$ cat config.mk
export PLATFORM = ihp-sg13g2
export DESIGN_NAME = mul_and_arbiter
export DESIGN_NICKNAME = d
export VERILOG_FILES = /design/src/rtl/mul_and_pkg.sv /design/src/rtl/mul_and_pipe.sv /design/src/rtl/mul_and_arbiter.sv
export SDC_FILE = /design/constraint.sdc
export NUM_CORES = 1
export LEC_CHECK = 0
export ABC_AREA = 1
export BUFFER_PORTS_ARGS = -buffer_cell sg13g2_buf_2
export CORE_ASPECT_RATIO = 1.25
export CORE_UTILIZATION = 59
export DETAILED_ROUTE_END_ITERATION = 16
export MAX_ROUTING_LAYER = Metal4
export PLACE_DENSITY = 0.84
export SYNTH_ARGS = -nofsm -noshare
export SYNTH_HDL_FRONTEND = slang
export SYNTH_HIERARCHICAL = 1
export SYNTH_SLANG_ARGS = --single-unit
export TNS_END_PERCENT = 1
$ cat constraint.sdc
create_clock -name clk -period 2.75 [get_ports clk]
set_input_delay 0.4125 -clock clk [delete_from_list [all_inputs] [get_ports clk]]
set_output_delay 0.4125 -clock clk [all_outputs]
set_load 0.005 [all_outputs]
$ cat src/rtl/mul_and_pkg.sv
// rtl/mul_and_pkg.sv - shared constants, stage records and helpers for the mul_and arbiter
package mul_and_pkg;

  localparam int WIDTH_DEFAULT = 16;
  localparam int N_REQ_DEFAULT = 4;
  localparam int TAG_W_DEFAULT = $clog2(N_REQ_DEFAULT);

  function automatic int tag_width(input int n_req);
    return (n_req < 2) ? 1 : $clog2(n_req);
  endfunction

  // Stage 1 carries raw operands; later stages carry the partial/final result.
  typedef struct packed {
    logic                     valid;
    logic [TAG_W_DEFAULT-1:0] tag;
    logic [WIDTH_DEFAULT-1:0] a;
    logic [WIDTH_DEFAULT-1:0] b;
    logic [WIDTH_DEFAULT-1:0] c;
  } op_stage_t;

  typedef struct packed {
    logic                     valid;
    logic [TAG_W_DEFAULT-1:0] tag;
    logic [WIDTH_DEFAULT-1:0] res;
  } res_stage_t;

endpackage

$ cat src/rtl/mul_and_pipe.sv
// rtl/mul_and_pipe.sv - LATENCY-stage (a*b)&c datapath with valid and tag sideband
module mul_and_pipe
  import mul_and_pkg::*;
#(
  parameter int WIDTH   = WIDTH_DEFAULT,
  parameter int TAG_W   = TAG_W_DEFAULT,
  parameter int LATENCY = 2
) (
  input  logic             clk,
  input  logic             rst_n,
  input  logic             in_valid,
  input  logic [TAG_W-1:0] in_tag,
  input  logic [WIDTH-1:0] in_a,
  input  logic [WIDTH-1:0] in_b,
  input  logic [WIDTH-1:0] in_c,
  output logic             out_valid,
  output logic [TAG_W-1:0] out_tag,
  output logic [WIDTH-1:0] out_data,
  output logic             busy
);

  // With one stage the multiply-and lands directly in the only register;
  // otherwise stage 1 holds operands and the result stages follow.
  localparam int RES_N   = (LATENCY == 1) ? 1 : LATENCY - 1;
  localparam int RES_OFF = LATENCY - RES_N;

  logic [LATENCY-1:0] vld;
  logic [TAG_W-1:0]   tag [LATENCY];
  logic [WIDTH-1:0]   res [RES_N];

  logic               src_valid;
  logic [WIDTH-1:0]   src_a;
  logic [WIDTH-1:0]   src_b;
  logic [WIDTH-1:0]   src_c;
  logic [WIDTH-1:0]   prod;

  generate
    if (LATENCY == 1) begin : g_direct
      assign src_valid = in_valid;
      assign src_a     = in_a;
      assign src_b     = in_b;
      assign src_c     = in_c;
    end else begin : g_op_stage
      logic [WIDTH-1:0] a_q;
      logic [WIDTH-1:0] b_q;
      logic [WIDTH-1:0] c_q;

      always_ff @(posedge clk) begin
        if (!rst_n) begin
          a_q <= '0;
          b_q <= '0;
          c_q <= '0;
        end else if (in_valid) begin
          a_q <= in_a;
          b_q <= in_b;
          c_q <= in_c;
        end
      end

      assign src_valid = vld[0];
      assign src_a     = a_q;
      assign src_b     = b_q;
      assign src_c     = c_q;
    end
  endgenerate

  // WIDTH-bit context keeps only the low half of the product.
  assign prod = src_a * src_b;

  // Result registers load only on a valid arrival, so the last stage holds
  // the most recent result between responses.
  always_ff @(posedge clk) begin
    if (!rst_n) begin
      vld <= '0;
      for (int i = 0; i < LATENCY; i++) tag[i] <= '0;
      for (int j = 0; j < RES_N; j++) res[j] <= '0;
    end else begin
      vld[0] <= in_valid;
      tag[0] <= in_tag;
      for (int i = 1; i < LATENCY; i++) begin
        vld[i] <= vld[i-1];
        tag[i] <= tag[i-1];
      end
      if (src_valid) res[0] <= prod & src_c;
      for (int j = 1; j < RES_N; j++) begin
        if (vld[j+RES_OFF-1]) res[j] <= res[j-1];
      end
    end
  end

  assign out_valid = vld[LATENCY-1];
  assign out_tag   = tag[LATENCY-1];
  assign out_data  = res[RES_N-1];
  assign busy      = |vld;

endmodule

$ cat src/rtl/mul_and_arbiter.sv
// rtl/mul_and_arbiter.sv - round-robin front end sharing one (a*b)&c pipeline among N_REQ requesters
module mul_and_arbiter
  import mul_and_pkg::*;
#(
  parameter int N_REQ   = N_REQ_DEFAULT,
  parameter int WIDTH   = WIDTH_DEFAULT,
  parameter int LATENCY = 2
) (
  input  logic                     clk,
  input  logic                     rst_n,
  input  logic                     en,
  input  logic [N_REQ-1:0]         req_valid,
  output logic [N_REQ-1:0]         req_ready,
  input  logic [N_REQ*WIDTH-1:0]   req_a,
  input  logic [N_REQ*WIDTH-1:0]   req_b,
  input  logic [N_REQ*WIDTH-1:0]   req_c,
  output logic [N_REQ-1:0]         rsp_valid,
  output logic [WIDTH-1:0]         rsp_data,
  output logic [$clog2(N_REQ)-1:0] grant_id,
  output logic                     idle
);

  localparam int TAG_W = tag_width(N_REQ);

  logic [TAG_W-1:0] ptr;
  logic [TAG_W-1:0] win;
  logic [TAG_W-1:0] idx;
  logic             found;
  logic             fire;

  logic             out_valid;
  logic [TAG_W-1:0] out_tag;
  logic             busy;

  // First requesting index found by a cyclic search starting at ptr.
  always_comb begin
    found = 1'b0;
    win   = '0;
    idx   = '0;
    for (int k = 0; k < N_REQ; k++) begin
      idx = TAG_W'((int'(ptr) + k) % N_REQ);
      if (!found && req_valid[idx]) begin
        found = 1'b1;
        win   = idx;
      end
    end
  end

  assign fire      = rst_n & en & found;
  assign req_ready = fire ? (N_REQ'(1) << win) : '0;
  assign grant_id  = win;

  always_ff @(posedge clk) begin
    if (!rst_n) begin
      ptr <= '0;
    end else if (fire) begin
      ptr <= (int'(win) == N_REQ - 1) ? '0 : win + 1'b1;
    end
  end

  mul_and_pipe #(
    .WIDTH   (WIDTH),
    .TAG_W   (TAG_W),
    .LATENCY (LATENCY)
  ) u_pipe (
    .clk       (clk),
    .rst_n     (rst_n),
    .in_valid  (fire),
    .in_tag    (win),
    .in_a      (req_a[win*WIDTH +: WIDTH]),
    .in_b      (req_b[win*WIDTH +: WIDTH]),
    .in_c      (req_c[win*WIDTH +: WIDTH]),
    .out_valid (out_valid),
    .out_tag   (out_tag),
    .out_data  (rsp_data),
    .busy      (busy)
  );

  assign rsp_valid = out_valid ? (N_REQ'(1) << out_tag) : '0;
  assign idle      = ~(busy | fire);

endmodule

Yosys cells after proc, flatten, opt, wreduce, memory -nomap -nowiden
Memories as Yosys holds them, arrays and structs flattened.
Index checks and enable logic that the tools add are counted.
W data, S select, Z words.
- equal/unequal tests: 1
- $add $sub $neg: 4
- bitwise operators: 7
- shift operators: 5
- multiply operators: 1
- magnitude comparators: 4
- divide/modulo/power cells: 0
- multiplexer cells: 28
- reductions and logical operators: 8
- operators with widths (cell ; number):
    $shiftx A64 B7 Y16 ; 3
    $and A16 B16 Y16 ; 1
    $mul A16 B16 Y16 ; 1
    $mux W16 ; 1
    $reduce_or A16 Y1 ; 1
    $mux W1 ; 14
    $mux W2 ; 7
    $lt A2 B3 Y1 const B ; 4
    $bmux W1 S2 ; 4
    $mux W4 ; 2
    $shl A1 B2 Y4 const A ; 2
    $add A2 B1 Y2 const B ; 2
    $add A2 B2 Y2 const B ; 2
    $logic_and A1 B1 Y1 ; 3
    $logic_not A1 Y1 ; 3
    $or A1 B1 Y1 ; 3
    $and A1 B1 Y1 ; 2
    $eq A2 B1 Y1 const B ; 1
    $reduce_or A2 Y1 ; 1
    $not A1 Y1 ; 1
- bits in read-only memories: 0
- output and inout port bits: 27
- word-level logic and storage cells: 65
- bits in registers: 52
- input bits: 199
- bits in latches: 0
- memories kept: 2
- RAM bits: 20
- memory list (memory ; words ; bits a word ; rd ports ; clocked after memory_dff ; write ports ; line ; RTL):
    u_pipe.res ; 1 ; 16 ; 1 ; 0 ; 1 ; mul_and_pipe.sv:29 ; logic [WIDTH-1:0] res [RES_N];
    u_pipe.tag ; 2 ; 2 ; 2 ; 0 ; 2 ; mul_and_pipe.sv:28 ; logic [TAG_W-1:0] tag [LATENCY];

Longest topological paths before layout
Gate-level depths: netlist (run 1).
- depth in word-level cells: 15
- depth in mapped cells: 37
- mapped depth without buffers: 36

By module
The synthesis (run 1) kept the hierarchy.
- by module, submodules not included (module ; cells each ; instances ; area an instance (sq um)):
    mul_and_pipe ; 1253 ; 1 ; 14242.7
    mul_and_arbiter ; 351 ; 1 ; 3207.9

Worst setup path after synthesis (run 1)
Ideal clock, no wire load.
- kind: reg2reg
- start: register u_pipe.g_op_stage.a_q[3]
- end: memory u_pipe/res[0][15] in the netlist's numbering
- required time: 2633 ps
- stages on the path, launching flop included: 21
- period minus slack after synthesis: 2422 ps
- data arrival time: 2305 ps
- setup time: 117 ps
- setup slack: 328 ps
- path through: dfrbpq_1 > buf_16 > buf_16 > nand2_1 > xnor2_1 > xor2_1 > xor2_1 > xor2_1 > xor2_1 > xnor2_1 > xor2_1 > xor2_1 > xor2_1 > xor2_1 > xnor2_1 > nor2b_1 > nor2_1 > nand2_2 > nand3_1 > nand3_1 > nand2_1
- longest elaborated chain between the ends: 3
- ends and longest elaborated chain (item ; line ; RTL):
    from (decl) ; mul_and_pipe.sv:44 ; logic [WIDTH-1:0] a_q;
    from (signal assigned) ; mul_and_pipe.sv:54 ; a_q <= in_a;
    $mul A16 B16 Y16 ; mul_and_pipe.sv:68 ; assign prod = src_a * src_b;
    $and A16 B16 Y16 ; mul_and_pipe.sv:84 ; if (src_valid) res[0] <= prod & src_c;
    $mux W16 (no source line) ; -- ;
    to (decl) ; mul_and_pipe.sv:29 ;
Every way passes these cells.

Worst setup path in the final report (run 1)
Same ends and word-level chain as after synthesis.

==> run metrics, run 1 <==
status=finished with violations; failing checks=fanout limit, setup timing; worst setup margin=-0.002515 ns; FP Rows=50; GRT overflow=0; clock sink count=72; Routed Wire Length=about 43,000 um; RSZ-0062 raised after global routing=yes; Fin Hold WS=roughly 0.26 ns; Hold Startpoint=u_pipe/tag[0][1]; dominant cell type by area after synthesis=dfrbpq_1; Remaining DRCs=0; min-delay worst type=flip-flop to flip-flop; synth-to-layout area growth=21.45%; Max-cap violations=0; Clock Power Share=27.4%; initial antenna violation count=0; crit path max fanout=7; Clock Skew=between 0.01 and 0.015 ns; Die H=~230 um; dpl cell area=between 15,000 and 20,000 sq um; fin crit period=between 2 and 3 ns; DR WL Metal3=18,840 um; DRT iter0 DRCs=around 850; syn avg cell area=about 11 sq um; largest net degree at the start of global routing=17; total number of vias=11,149; Placed Cells=around 1,900; setup_tns=-0.002515 ns; synth top area cells=dfrbpq_1, nand2_1, a21oi_1; Die X=between 150 and 200 um; Pint=approximately 3.1 mW; core area=roughly 29,000 sq um; Worst-Skew Late Latency=0.30 ns; root buffer cell=buf_8; fmax=approximately 0.36 GHz; final core occ=between 70% and 80%; DRT Metal2 WL=between 20,000 and 25,000 um; Crit Path Category=flip-flop to flip-flop; transition time of the tightest slew-check pin=0.2397 ns; peak supply drop=0.004492 V; WL Metal4=3353 um; Synth cell types=31; post-synth top area share=between 20% and 30%; DRT Pass-1 Iters=5; gr usage total=17.32%; Routed WL per cell=between 20 and 25 um; GPL Wtd Cong=0.8601; max-fanout violation count=1; Clock Pin Slew Worst Setup and Hold Paths=0.03 ns; final setup fails=1; PortBufs=between 200 and 250; worst r2r src=u_pipe/g_op_stage.a_q[3]; diodes inserted=0; Net Sw Frac=about a third; Ports=roughly 230; nature of the critical path startpoint=flip-flop; Max clock buf depth=2; TritonCTS buffer count=17; sequential share of the synthesized area=about a fifth; vias in the first global route=10,466; H-Tree Depth=4; ANT nets after route=0; CTS tree=built; Logic pwr share=between 30% and 40%; P_sw=1.513 mW; die footprint=roughly 43,000 sq um; HPWL after DPL=~34,000 um; first-pass GRT wire length=~63,000 um; Final #Nets=approximately 2,200; final critical-path share of the clock period=100.1%; Leak=~610 nW; Crit. Startpoint=u_pipe/g_op_stage.a_q[3]; Starting Density=60.30%; Final Cell Area=about 21,000 sq um; Post-Syn Instances=1,604; Slew HR=~90%; Slew Limit Fails=0; Mapped Area=~17,000 sq um; critical path endpoint category=flip-flop; Hold Buf Count CTS=0; pwr/cell area=roughly 220 nW/um^2; Yosys reg bits=72; Flop pwr share=34.7%; num tapcells=0; Worst EP required=2.94 ns; arrival time at the worst endpoint=approximately 2.9 ns; Yosys warnings=4; share of layout cells above drive strength 1=between 20 and 25%; vias per cell=5.544; Non-Filler Instances=roughly 2,000; Final Hold Viols=0
cells in the mapped netlist, drive strengths merged:
library cell	number
a21oi	195
nor2	85
or2	2
inv	218
dfrbpq	72
nand2	401
nand4	1
a21o	5
xor2	49
nand2b	27
and2	14
tiehi	2
nand3b	3
nand3	137
nor3	7
a22oi	8
o21ai	78
nor2b	114
buf	76
xnor2	110
cell type report:
| cell class | instances | area [sq um] |
|---|---|---|
| Fill cell | 1464 | 7746 |
| Inverter | 218 | 1216 |
| Clock buffer | 17 | 749.3 |
| Clock inverter | 8 | 43.55 |
| Timing Repair Buffer | 388 | 3429 |
| Sequential cell | 72 | 3556 |
| Multi-Input combinational cell | 1236 | 11680 |
| Tie cell | 72 | 522.5 |
cells by family after synthesis:
logic type                after synthesis  synth area share (%)
buffers and inverters                 294                 13.33
and+or+nand+nor                       791                 37.91
other                                   2               0.08318
xor gates and xnor gates              159                 13.23
DFF                                    72                 20.21
AOI/OAI and AO/OA                     286                 15.24
stage by stage:
step | total power [mW] | worst slack [ns]
6_report | 4.616 | -0.002515
5_1_grt | 4.901 | -0.2068
4_1_cts | 4.526 | -0.01764
3_5_place_dp | 3.249 | -0.08208
3_3_place_gp | 3.202 | 0.06848
2_1_floorplan | 2.908 | 0.3283
placed cells by master, fill, tap and decap left out, types with 16 or more instances in the layout:
cell type / Yosys / final
nand2_1: 332 / 311
buf_2: 11 / 236
inv_1: 205 / 212
a21oi_1: 189 / 187
buf_1: 29 / 139
nand3_1: 137 / 137
nor2b_1: 111 / 111
xnor2_1: 110 / 110
nand2_2: 69 / 90
o21ai_1: 78 / 78
nor2_1: 78 / 76
tiehi: 2 / 72
dfrbpq_1: 72 / 56
xor2_1: 49 / 49
nand2b_1: 23 / 23
buf_16: 2 / 16
dfrbpq_2: 0 / 16
power by group through the flow:
stage               clock, mW  combinational [mW]  sequential (mW)
floorplan                   0                1.34             1.56
global placement            0                1.60             1.61
detailed placement          0                1.64             1.61
CTS                      1.27                1.65             1.60
global route             1.32                1.97             1.61
finish                   1.26                1.75             1.60
worst paths after layout:
| path | end | slack [ns] | cells after the start |
|---|---|---|---|
| worst max-delay path | u_pipe/res[0][15] | -0.003 | 20 |
| worst min-delay path | u_pipe/tag[0][3] | 0.26 | 2 |
| worst max register to register | u_pipe/res[0][15] | -0.003 | 20 |
| worst min register to register | u_pipe/tag[0][3] | 0.26 | 2 |
sequential cells by signal, summed over array words and instances, names as in the netlist:
signal / count
u_pipe/g_op_stage.b_q: 16
ptr: 2
u_pipe/res: 16
u_pipe/vld: 2
u_pipe/tag: 4
u_pipe/g_op_stage.c_q: 16
u_pipe/g_op_stage.a_q: 16
critical path, stage by stage, from the launching register on:
cell      delay (ns)
dfrbpq_2        0.25
buf_1           0.10
nand2_1         0.07
xnor2_1         0.15
xor2_1          0.18
xor2_1          0.19
xor2_1          0.19
xor2_1          0.16
xnor2_1         0.13
xor2_1          0.16
xor2_1          0.17
xor2_1          0.16
xor2_1          0.16
xnor2_1         0.11
buf_2           0.11
nor2b_1         0.05
nor2_1          0.08
nand2_2         0.07
nand3_1         0.05
nand3_1         0.08
nand2_1         0.04
layer usage:
metal / track usage, % / share of wire, %
Metal2: 30.40 / 48
Metal3: 20.23 / 44
Metal4: 0.4302 / 7.9
Metal5: - / 0
repair_timing:
item | in CTS | in global routing
pin swaps | 3 | 79
setup endpoints to repair | 4 | 6
resized for setup | 10 | 54
setup buffers | 4 | 62
Power figures use the tool's default switching activity.
==> run 2: changes to the inputs <==
CORE_UTILIZATION = 30   (was 59)
PLACE_DENSITY = unset   (was 0.84)
==> run 2 against run 1 <==
  * Design area grew 0.19%
  * Total power about the same
  * Core utilization down 36 points
  * The run ends with fanout limit unresolved
  * Critical endpoint is now u_pipe/res[0][14]
==> run metrics, run 2 (synthesized netlist as in run 1, its figures left out) <==
status=finished with violations; failing checks=fanout limit; clock sink count=72 (unchanged); Slew Limit Fails=0 (unchanged); GRT overflow=0 (unchanged); worst r2r src=u_pipe/g_op_stage.a_q[3]; Worst EP required=2.95 ns (about the same); Routed WL per cell=20.92 um (-1.0%); TritonCTS buffer count=17 (unchanged); Max clock buf depth=2 (unchanged); initial antenna violation count=0 (unchanged); root buffer cell=buf_8; Logic pwr share=38.0% (about the same); Final Hold Viols=0 (unchanged); fmax=0.3712 GHz (+2.2%); Die H=304.7 um (+34%); first-pass GRT wire length=64,480 um (+1.9%); Place WS=-0.1220 ns (-0.03988 ns); RSZ-0062 raised after global routing=yes; commonest non-fill, non-tap cells in the layout=nand2_1, buf_2, inv_1; final critical-path share of the clock period=97.97% (-2.1 points); Max-cap violations=0 (unchanged); P_sw=1.484 mW (-1.9%); Clock Power Share=27.1% (-0.3 points); final setup fails=0 (-1); Routed Wire Length=42,190 um (-0.73%); Crit Path Category=flip-flop to flip-flop; gr usage total=9.797% (-7.5 points); PortBufs=225 (unchanged); fin crit period=2.694 ns (-0.05821 ns); crit path max fanout=6 (-1); commonest non-fill, non-tap cell in the layout=nand2_1; peak supply drop=0.01183 V (+160%); transition time of the tightest slew-check pin=0.2335 ns (-0.006244 ns); min-delay worst type=flip-flop to flip-flop; DRT iter0 DRCs=543 (-36%); diodes inserted=0 (unchanged); GPL Wtd Cong=0.7668 (-11%); num tapcells=0 (unchanged); DRT Pass-1 Iters=4 (-1); Remaining DRCs=0 (unchanged); Placed Cells=1,937 (+0.89%); max-fanout violation count=1 (unchanged); Ports=226 (unchanged); Flop pwr share=34.9% (+0.2 points); nature of the critical path startpoint=flip-flop; total number of vias=10,752 (-3.6%); vias in the first global route=10,368 (-0.94%); Final #Nets=2,210 (+0.27%); largest net degree at the start of global routing=17 (unchanged); Non-Filler Instances=2,017 (+0.30%); HPWL after DPL=36,150 um (+5.9%); Fin Hold WS=0.2528 ns (-0.004730 ns); worst setup margin=0.05570 ns (+0.05821 ns); Crit. Startpoint=u_pipe/g_op_stage.a_q[3]; Die X=250.7 um (+33%); CTS tree=built; total chip power=4.615 mW (about the same); Slew HR=90.69% (+0.25 points); Hold Startpoint=u_pipe/tag[0][1]; Starting Density=30.67% (-30 points); ANT nets after route=0 (unchanged); FP Rows=70 (+40%); critical path endpoint category=flip-flop; core area=56,900 sq um (+97%); share of layout cells above drive strength 1=20.33% (-0.061 points); Pint=3.128 mW (+0.84%); Net Sw Frac=32.16% (-0.62 points); synth-to-layout area growth=21.68%; Worst-Skew Late Latency=0.31 ns (about the same); vias per cell=5.331 (-3.8%); H-Tree Depth=4 (unchanged); pwr/cell area=217.3 nW/um^2 (-0.22%); Clock Pin Slew Worst Setup and Hold Paths=0.03 ns (about the same); Clock Skew=0.01771 ns (+0.003204 ns); Leak=2300 nW (+280%); die footprint=76,380 sq um (+78%); final core occ=37.32% (-36 points); Hold Buf Count CTS=0 (unchanged); arrival time at the worst endpoint=2.89 ns (-0.05 ns)
[run 2: cell types whose count changed in the layout (fill, tap and decap cells not counted), sizes merged]
| cell | change |
|---|---|
| buf | +6 |
[run 2: per-stage QoR]
stage	setup TNS (ns)	instance area, sq um
3_5_place_dp	-0.2433	19840
2_1_floorplan	0	17960
5_1_grt	-0.6411	21230
4_1_cts	0	20720
6_report	0	21230
3_3_place_gp	-0.03446	19840
[run 2: power groups by stage]
stage / Clock [mW] / Sequential (mW) / Combinational [mW]
after CTS: 1.28 / 1.61 / 1.69
final: 1.25 / 1.61 / 1.75
after global routing: 1.33 / 1.62 / 1.98
after global placement: 0 / 1.62 / 1.63
after floorplan: 0 / 1.56 / 1.34
after detailed placement: 0 / 1.62 / 1.66
[run 2: layer usage]
layer / track usage [%] / wire, um / vias up
Metal4: 0 / 1482 / 0
Metal3: 10.94 / 17610 / 250
Metal5: - / 0 / -
Metal1: - / - / 5826
Metal2: 18.18 / 23100 / 4676
[run 2: final cells by class]
class                   count  area [sq um]
repair buffers            394          3484
multi-input cells        1236         11660
clock buffers              17         749.3
fillers                  3894         35670
inverters                 218          1219
tie cells                  72         522.5
flip-flops and latches     72          3558
clock inverters             8         43.55
[run 2: final timing paths]
check | end | slack (ns) | cells after the start
hold / removal | u_pipe/tag[0][3] | 0.25 | 2
setup / recovery | u_pipe/res[0][14] | 0.06 | 19
hold reg to reg | u_pipe/tag[0][3] | 0.25 | 2
setup reg to reg | u_pipe/res[0][14] | 0.06 | 19
[run 2: critical path, cell delays in order (launching register included)]
cell and delay, ns:
dfrbpq_2 0.22, nand2_1 0.09, xnor2_1 0.16, xor2_1 0.19, xor2_1 0.18, xor2_1 0.18, xor2_1 0.20, xnor2_1 0.15
xor2_1 0.16, xor2_1 0.16, xor2_1 0.16, xor2_1 0.16, xnor2_1 0.16, buf_1 0.11, nand2b_2 0.06, nor2b_2 0.10
inv_1 0.03, nand2_1 0.05, nand3_1 0.04, nand2_1 0.04
[run 2: repair_timing]
| action | 4_1_cts | 5_1_grt |
|---|---|---|
| gates cloned | 0 | 0 |
| setup endpoints to repair | 3 | 7 |
| pin swaps | 4 | 79 |
| resized for setup | 4 | 45 |
| setup buffers | 10 | 46 |
==> run 3: changes to the inputs <==
PLACE_DENSITY_LB_ADDON = 0.2   (was unset)
RECOVER_POWER = 25   (was unset)
==> run 3 against run 2 <==
  * The flow still finishes with violations (fanout limit)
  * Clock power about the same
  * Hold slack better by 0.0059 ns
  * Sequential cell count unchanged
  * Fmax rose by 0.87%
  * First-iteration DRC count is 17% lower
  * Routed wire length increased by 3.9%
  * Via count down 1.1%
  * Core utilization up 0.29 points
  * Critical endpoint is now u_pipe/res[0][15]
  * Largest power group unchanged
==> run metrics, run 3 (synthesized netlist as in run 1, its figures left out) <==
crit path max fanout=5 (-1); H-Tree Depth=4 (unchanged); initial antenna violation count=0 (unchanged); DRT iter0 DRCs=448 (-17%); Crit. Startpoint=u_pipe/g_op_stage.a_q[5]; Slew HR=89.42% (-1.3 points); min-delay worst type=flip-flop to flip-flop; Routed Wire Length=43,830 um (+3.9%); Slew Limit Fails=0 (unchanged); Die H=304.7 um (unchanged); Leak=2284 nW (-0.66%); Max clock buf depth=2 (unchanged); Flop pwr share=34.5% (-0.4 points); Starting Density=30.67% (unchanged); ANT nets after route=0 (unchanged); max-fanout violation count=1 (unchanged); status=finished with violations; CTS tree=built; core area=56,900 sq um (unchanged); total number of vias=10,638 (-1.1%); gr usage total=10.35% (+0.55 points); RSZ-0062 raised after global routing=yes; Place WS=-0.02303 ns (+0.09892 ns); die footprint=76,380 sq um (unchanged); WL Metal4=1031 um (-30%); pwr/cell area=216.3 nW/um^2 (-0.47%); Remaining DRCs=0 (unchanged); Worst EP required=2.94 ns (about the same); share of layout cells above drive strength 1=19.74% (-0.58 points); critical path, cell by cell=buf_1 > nand2_2 > xnor2_1 > xnor2_1 > xnor2_1 > xnor2_1 > xnor2_1 > nor2_1 > nor2_1 > xnor2_1 > xnor2_1 > nor2b_1 > a21oi_1 > xnor2_1 > xnor2_1 > buf_2 > nand2_2 > nor2b_2 > nand2_2 > nand2_2 > nand2_2 > nand2_2 > nand3_1 > nand2_1; diodes inserted=0 (unchanged); Die X=250.7 um (unchanged); fin crit period=2.671 ns (-0.02316 ns); peak supply drop=0.01243 V (+5.0%); Clock Skew=0.01346 ns (-0.004255 ns); GR peak layer=Metal2; GPL Wtd Cong=0.7523 (-1.9%); Clock Power Share=27.3% (+0.2 points); Pint=3.122 mW (-0.22%); Clock Pin Slew Worst Setup and Hold Paths=0.03 ns (about the same); Placed Cells=1,960 (+1.2%); transition time of the tightest slew-check pin=0.2653 ns (+0.03181 ns); FP Rows=70 (unchanged); final setup fails=0 (unchanged); worst r2r src=u_pipe/g_op_stage.a_q[5]; fmax=0.3744 GHz (+0.87%); P_sw=1.505 mW (+1.4%); Crit Path Category=flip-flop to flip-flop; DRT Pass-1 Iters=5 (+1); DR WL Metal3=19,310 um (+9.6%); Logic pwr share=38.2% (+0.2 points); Net Sw Frac=32.51% (+0.35 points); GRT overflow=0 (unchanged); PortBufs=225 (unchanged); CP peak stage delay=0.22 ns (about the same); Metal4 Track Usage GR=0% (unchanged); commonest non-fill, non-tap cells in the layout=nand2_1, buf_2, inv_1; commonest non-fill, non-tap cell in the layout=nand2_1; clock sink count=72 (unchanged); CP most frequent cell=xnor2_1; final critical-path share of the clock period=97.13% (-0.84 points); critical path endpoint category=flip-flop; Routed WL per cell=21.53 um (+2.9%); Non-Filler Instances=2,036 (+0.94%); Final #Nets=2,229 (+0.86%); first-pass GRT wire length=67,230 um (+4.3%); final core occ=37.61% (+0.29 points); TritonCTS buffer count=17 (unchanged); root buffer cell=buf_8; Hold Startpoint=u_pipe/tag[0][1]; num tapcells=0 (unchanged); Max-cap violations=0 (unchanged); HPWL after DPL=37,990 um (+5.1%); Metal2 GRT Util=18.32% (+0.14 points); failing checks=fanout limit; critical path's slowest cell=dfrbpq_2; largest net degree at the start of global routing=17 (unchanged); Crit path max-delay family=XOR/XNOR gates; worst setup margin=0.07885 ns (+0.02316 ns); arrival time at the worst endpoint=2.86 ns (-0.03 ns); CP Buf/Inv Count=2 (unchanged); DRT Metal2 WL=23,490 um (+1.7%); Ports=226 (unchanged); vias per cell=5.225 (-2.0%); synth-to-layout area growth=22.62%; Metal3 GRT Util=12.28% (+1.3 points); vias in the first global route=10,798 (+4.1%); Worst-Skew Late Latency=0.31 ns (about the same); nature of the critical path startpoint=flip-flop; Final Hold Viols=0 (unchanged)
-- run 3: changes by cell type in the layout (fill, tap and decap cells not counted), moves of 2 or more --
cell      previous run  this run
buf_1              142       175
buf_2              238       222
buf_8               11        13
dfrbpq_1            55        58
dfrbpq_2            17        14
nand2_1            323       312
nand2_2             78        89
nor2_1              73        75
nor2_2              12        10
-- run 3: worst reg2reg max path: stages, from the launching register on --
cell,delay [ns]
dfrbpq_2,0.22
buf_1,0.12
nand2_2,0.08
xnor2_1,0.11
xnor2_1,0.12
xnor2_1,0.16
xnor2_1,0.15
xnor2_1,0.15
nor2_1,0.06
nor2_1,0.10
xnor2_1,0.13
xnor2_1,0.18
nor2b_1,0.14
a21oi_1,0.06
xnor2_1,0.14
xnor2_1,0.11
buf_2,0.10
nand2_2,0.04
nor2b_2,0.12
nand2_2,0.07
nand2_2,0.04
nand2_2,0.05
nand2_2,0.03
nand3_1,0.06
nand2_1,0.04
-- run 3: power by group through the flow --
stage	Sequential [mW]	Clock [mW]	Combinational (mW)
2_1_floorplan	1.56	0	1.34
3_3_place_gp	1.61	0	1.71
3_5_place_dp	1.61	0	1.73
4_1_cts	1.59	1.30	1.74
5_1_grt	1.61	1.35	2.01
6_report	1.60	1.26	1.77
-- run 3: per-stage QoR --
| step | cell area (sq um) | TNS [ns] | hold slack (ns) | total power [mW] |
|---|---|---|---|---|
| finish | 21400 | 0 | 0.2587 | 4.629 |
| global route | 21400 | -0.6715 | 0.2752 | 4.965 |
| CTS | 20870 | 0 | 0.2594 | 4.633 |
| detailed placement | 20070 | -0.02303 | 0.2504 | 3.336 |
| global placement | 20070 | 0 | 0.2463 | 3.319 |
| floorplan | 17960 | 0 | 0.2412 | 2.908 |
-- run 3: what timing repair did --
item | 4_1_cts | 5_1_grt
hold buffers | 0 | 0
setup buffers | 0 | 51
resized for setup | 0 | 57
setup endpoints to repair | 0 | 7
-- run 3: path summary, 6_finish.rpt --
| check | to | slack [ns] | cells past startpoint |
|---|---|---|---|
| setup reg to reg | u_pipe/res[0][15] | 0.08 | 24 |
| hold reg to reg | u_pipe/tag[0][3] | 0.26 | 2 |
| hold / removal | u_pipe/tag[0][3] | 0.26 | 2 |
| setup / recovery | u_pipe/res[0][15] | 0.08 | 24 |
-- run 3: per-layer routing --
layer | up-vias | part of all wire (%)
Metal5 | - | 0
Metal4 | 0 | 2.4
Metal3 | 181 | 44
Metal2 | 4603 | 54
Metal1 | 5854 | -
-- run 3: final cells by class --
cell class,count,area (sq um)
clock buffers,17,749.3
clock inverters,8,43.55
fillers,3924,35500
inverters,218,1221
multi-input cells,1236,11680
flip-flops and latches,72,3553
tie cells,72,522.5
repair buffers,413,3625
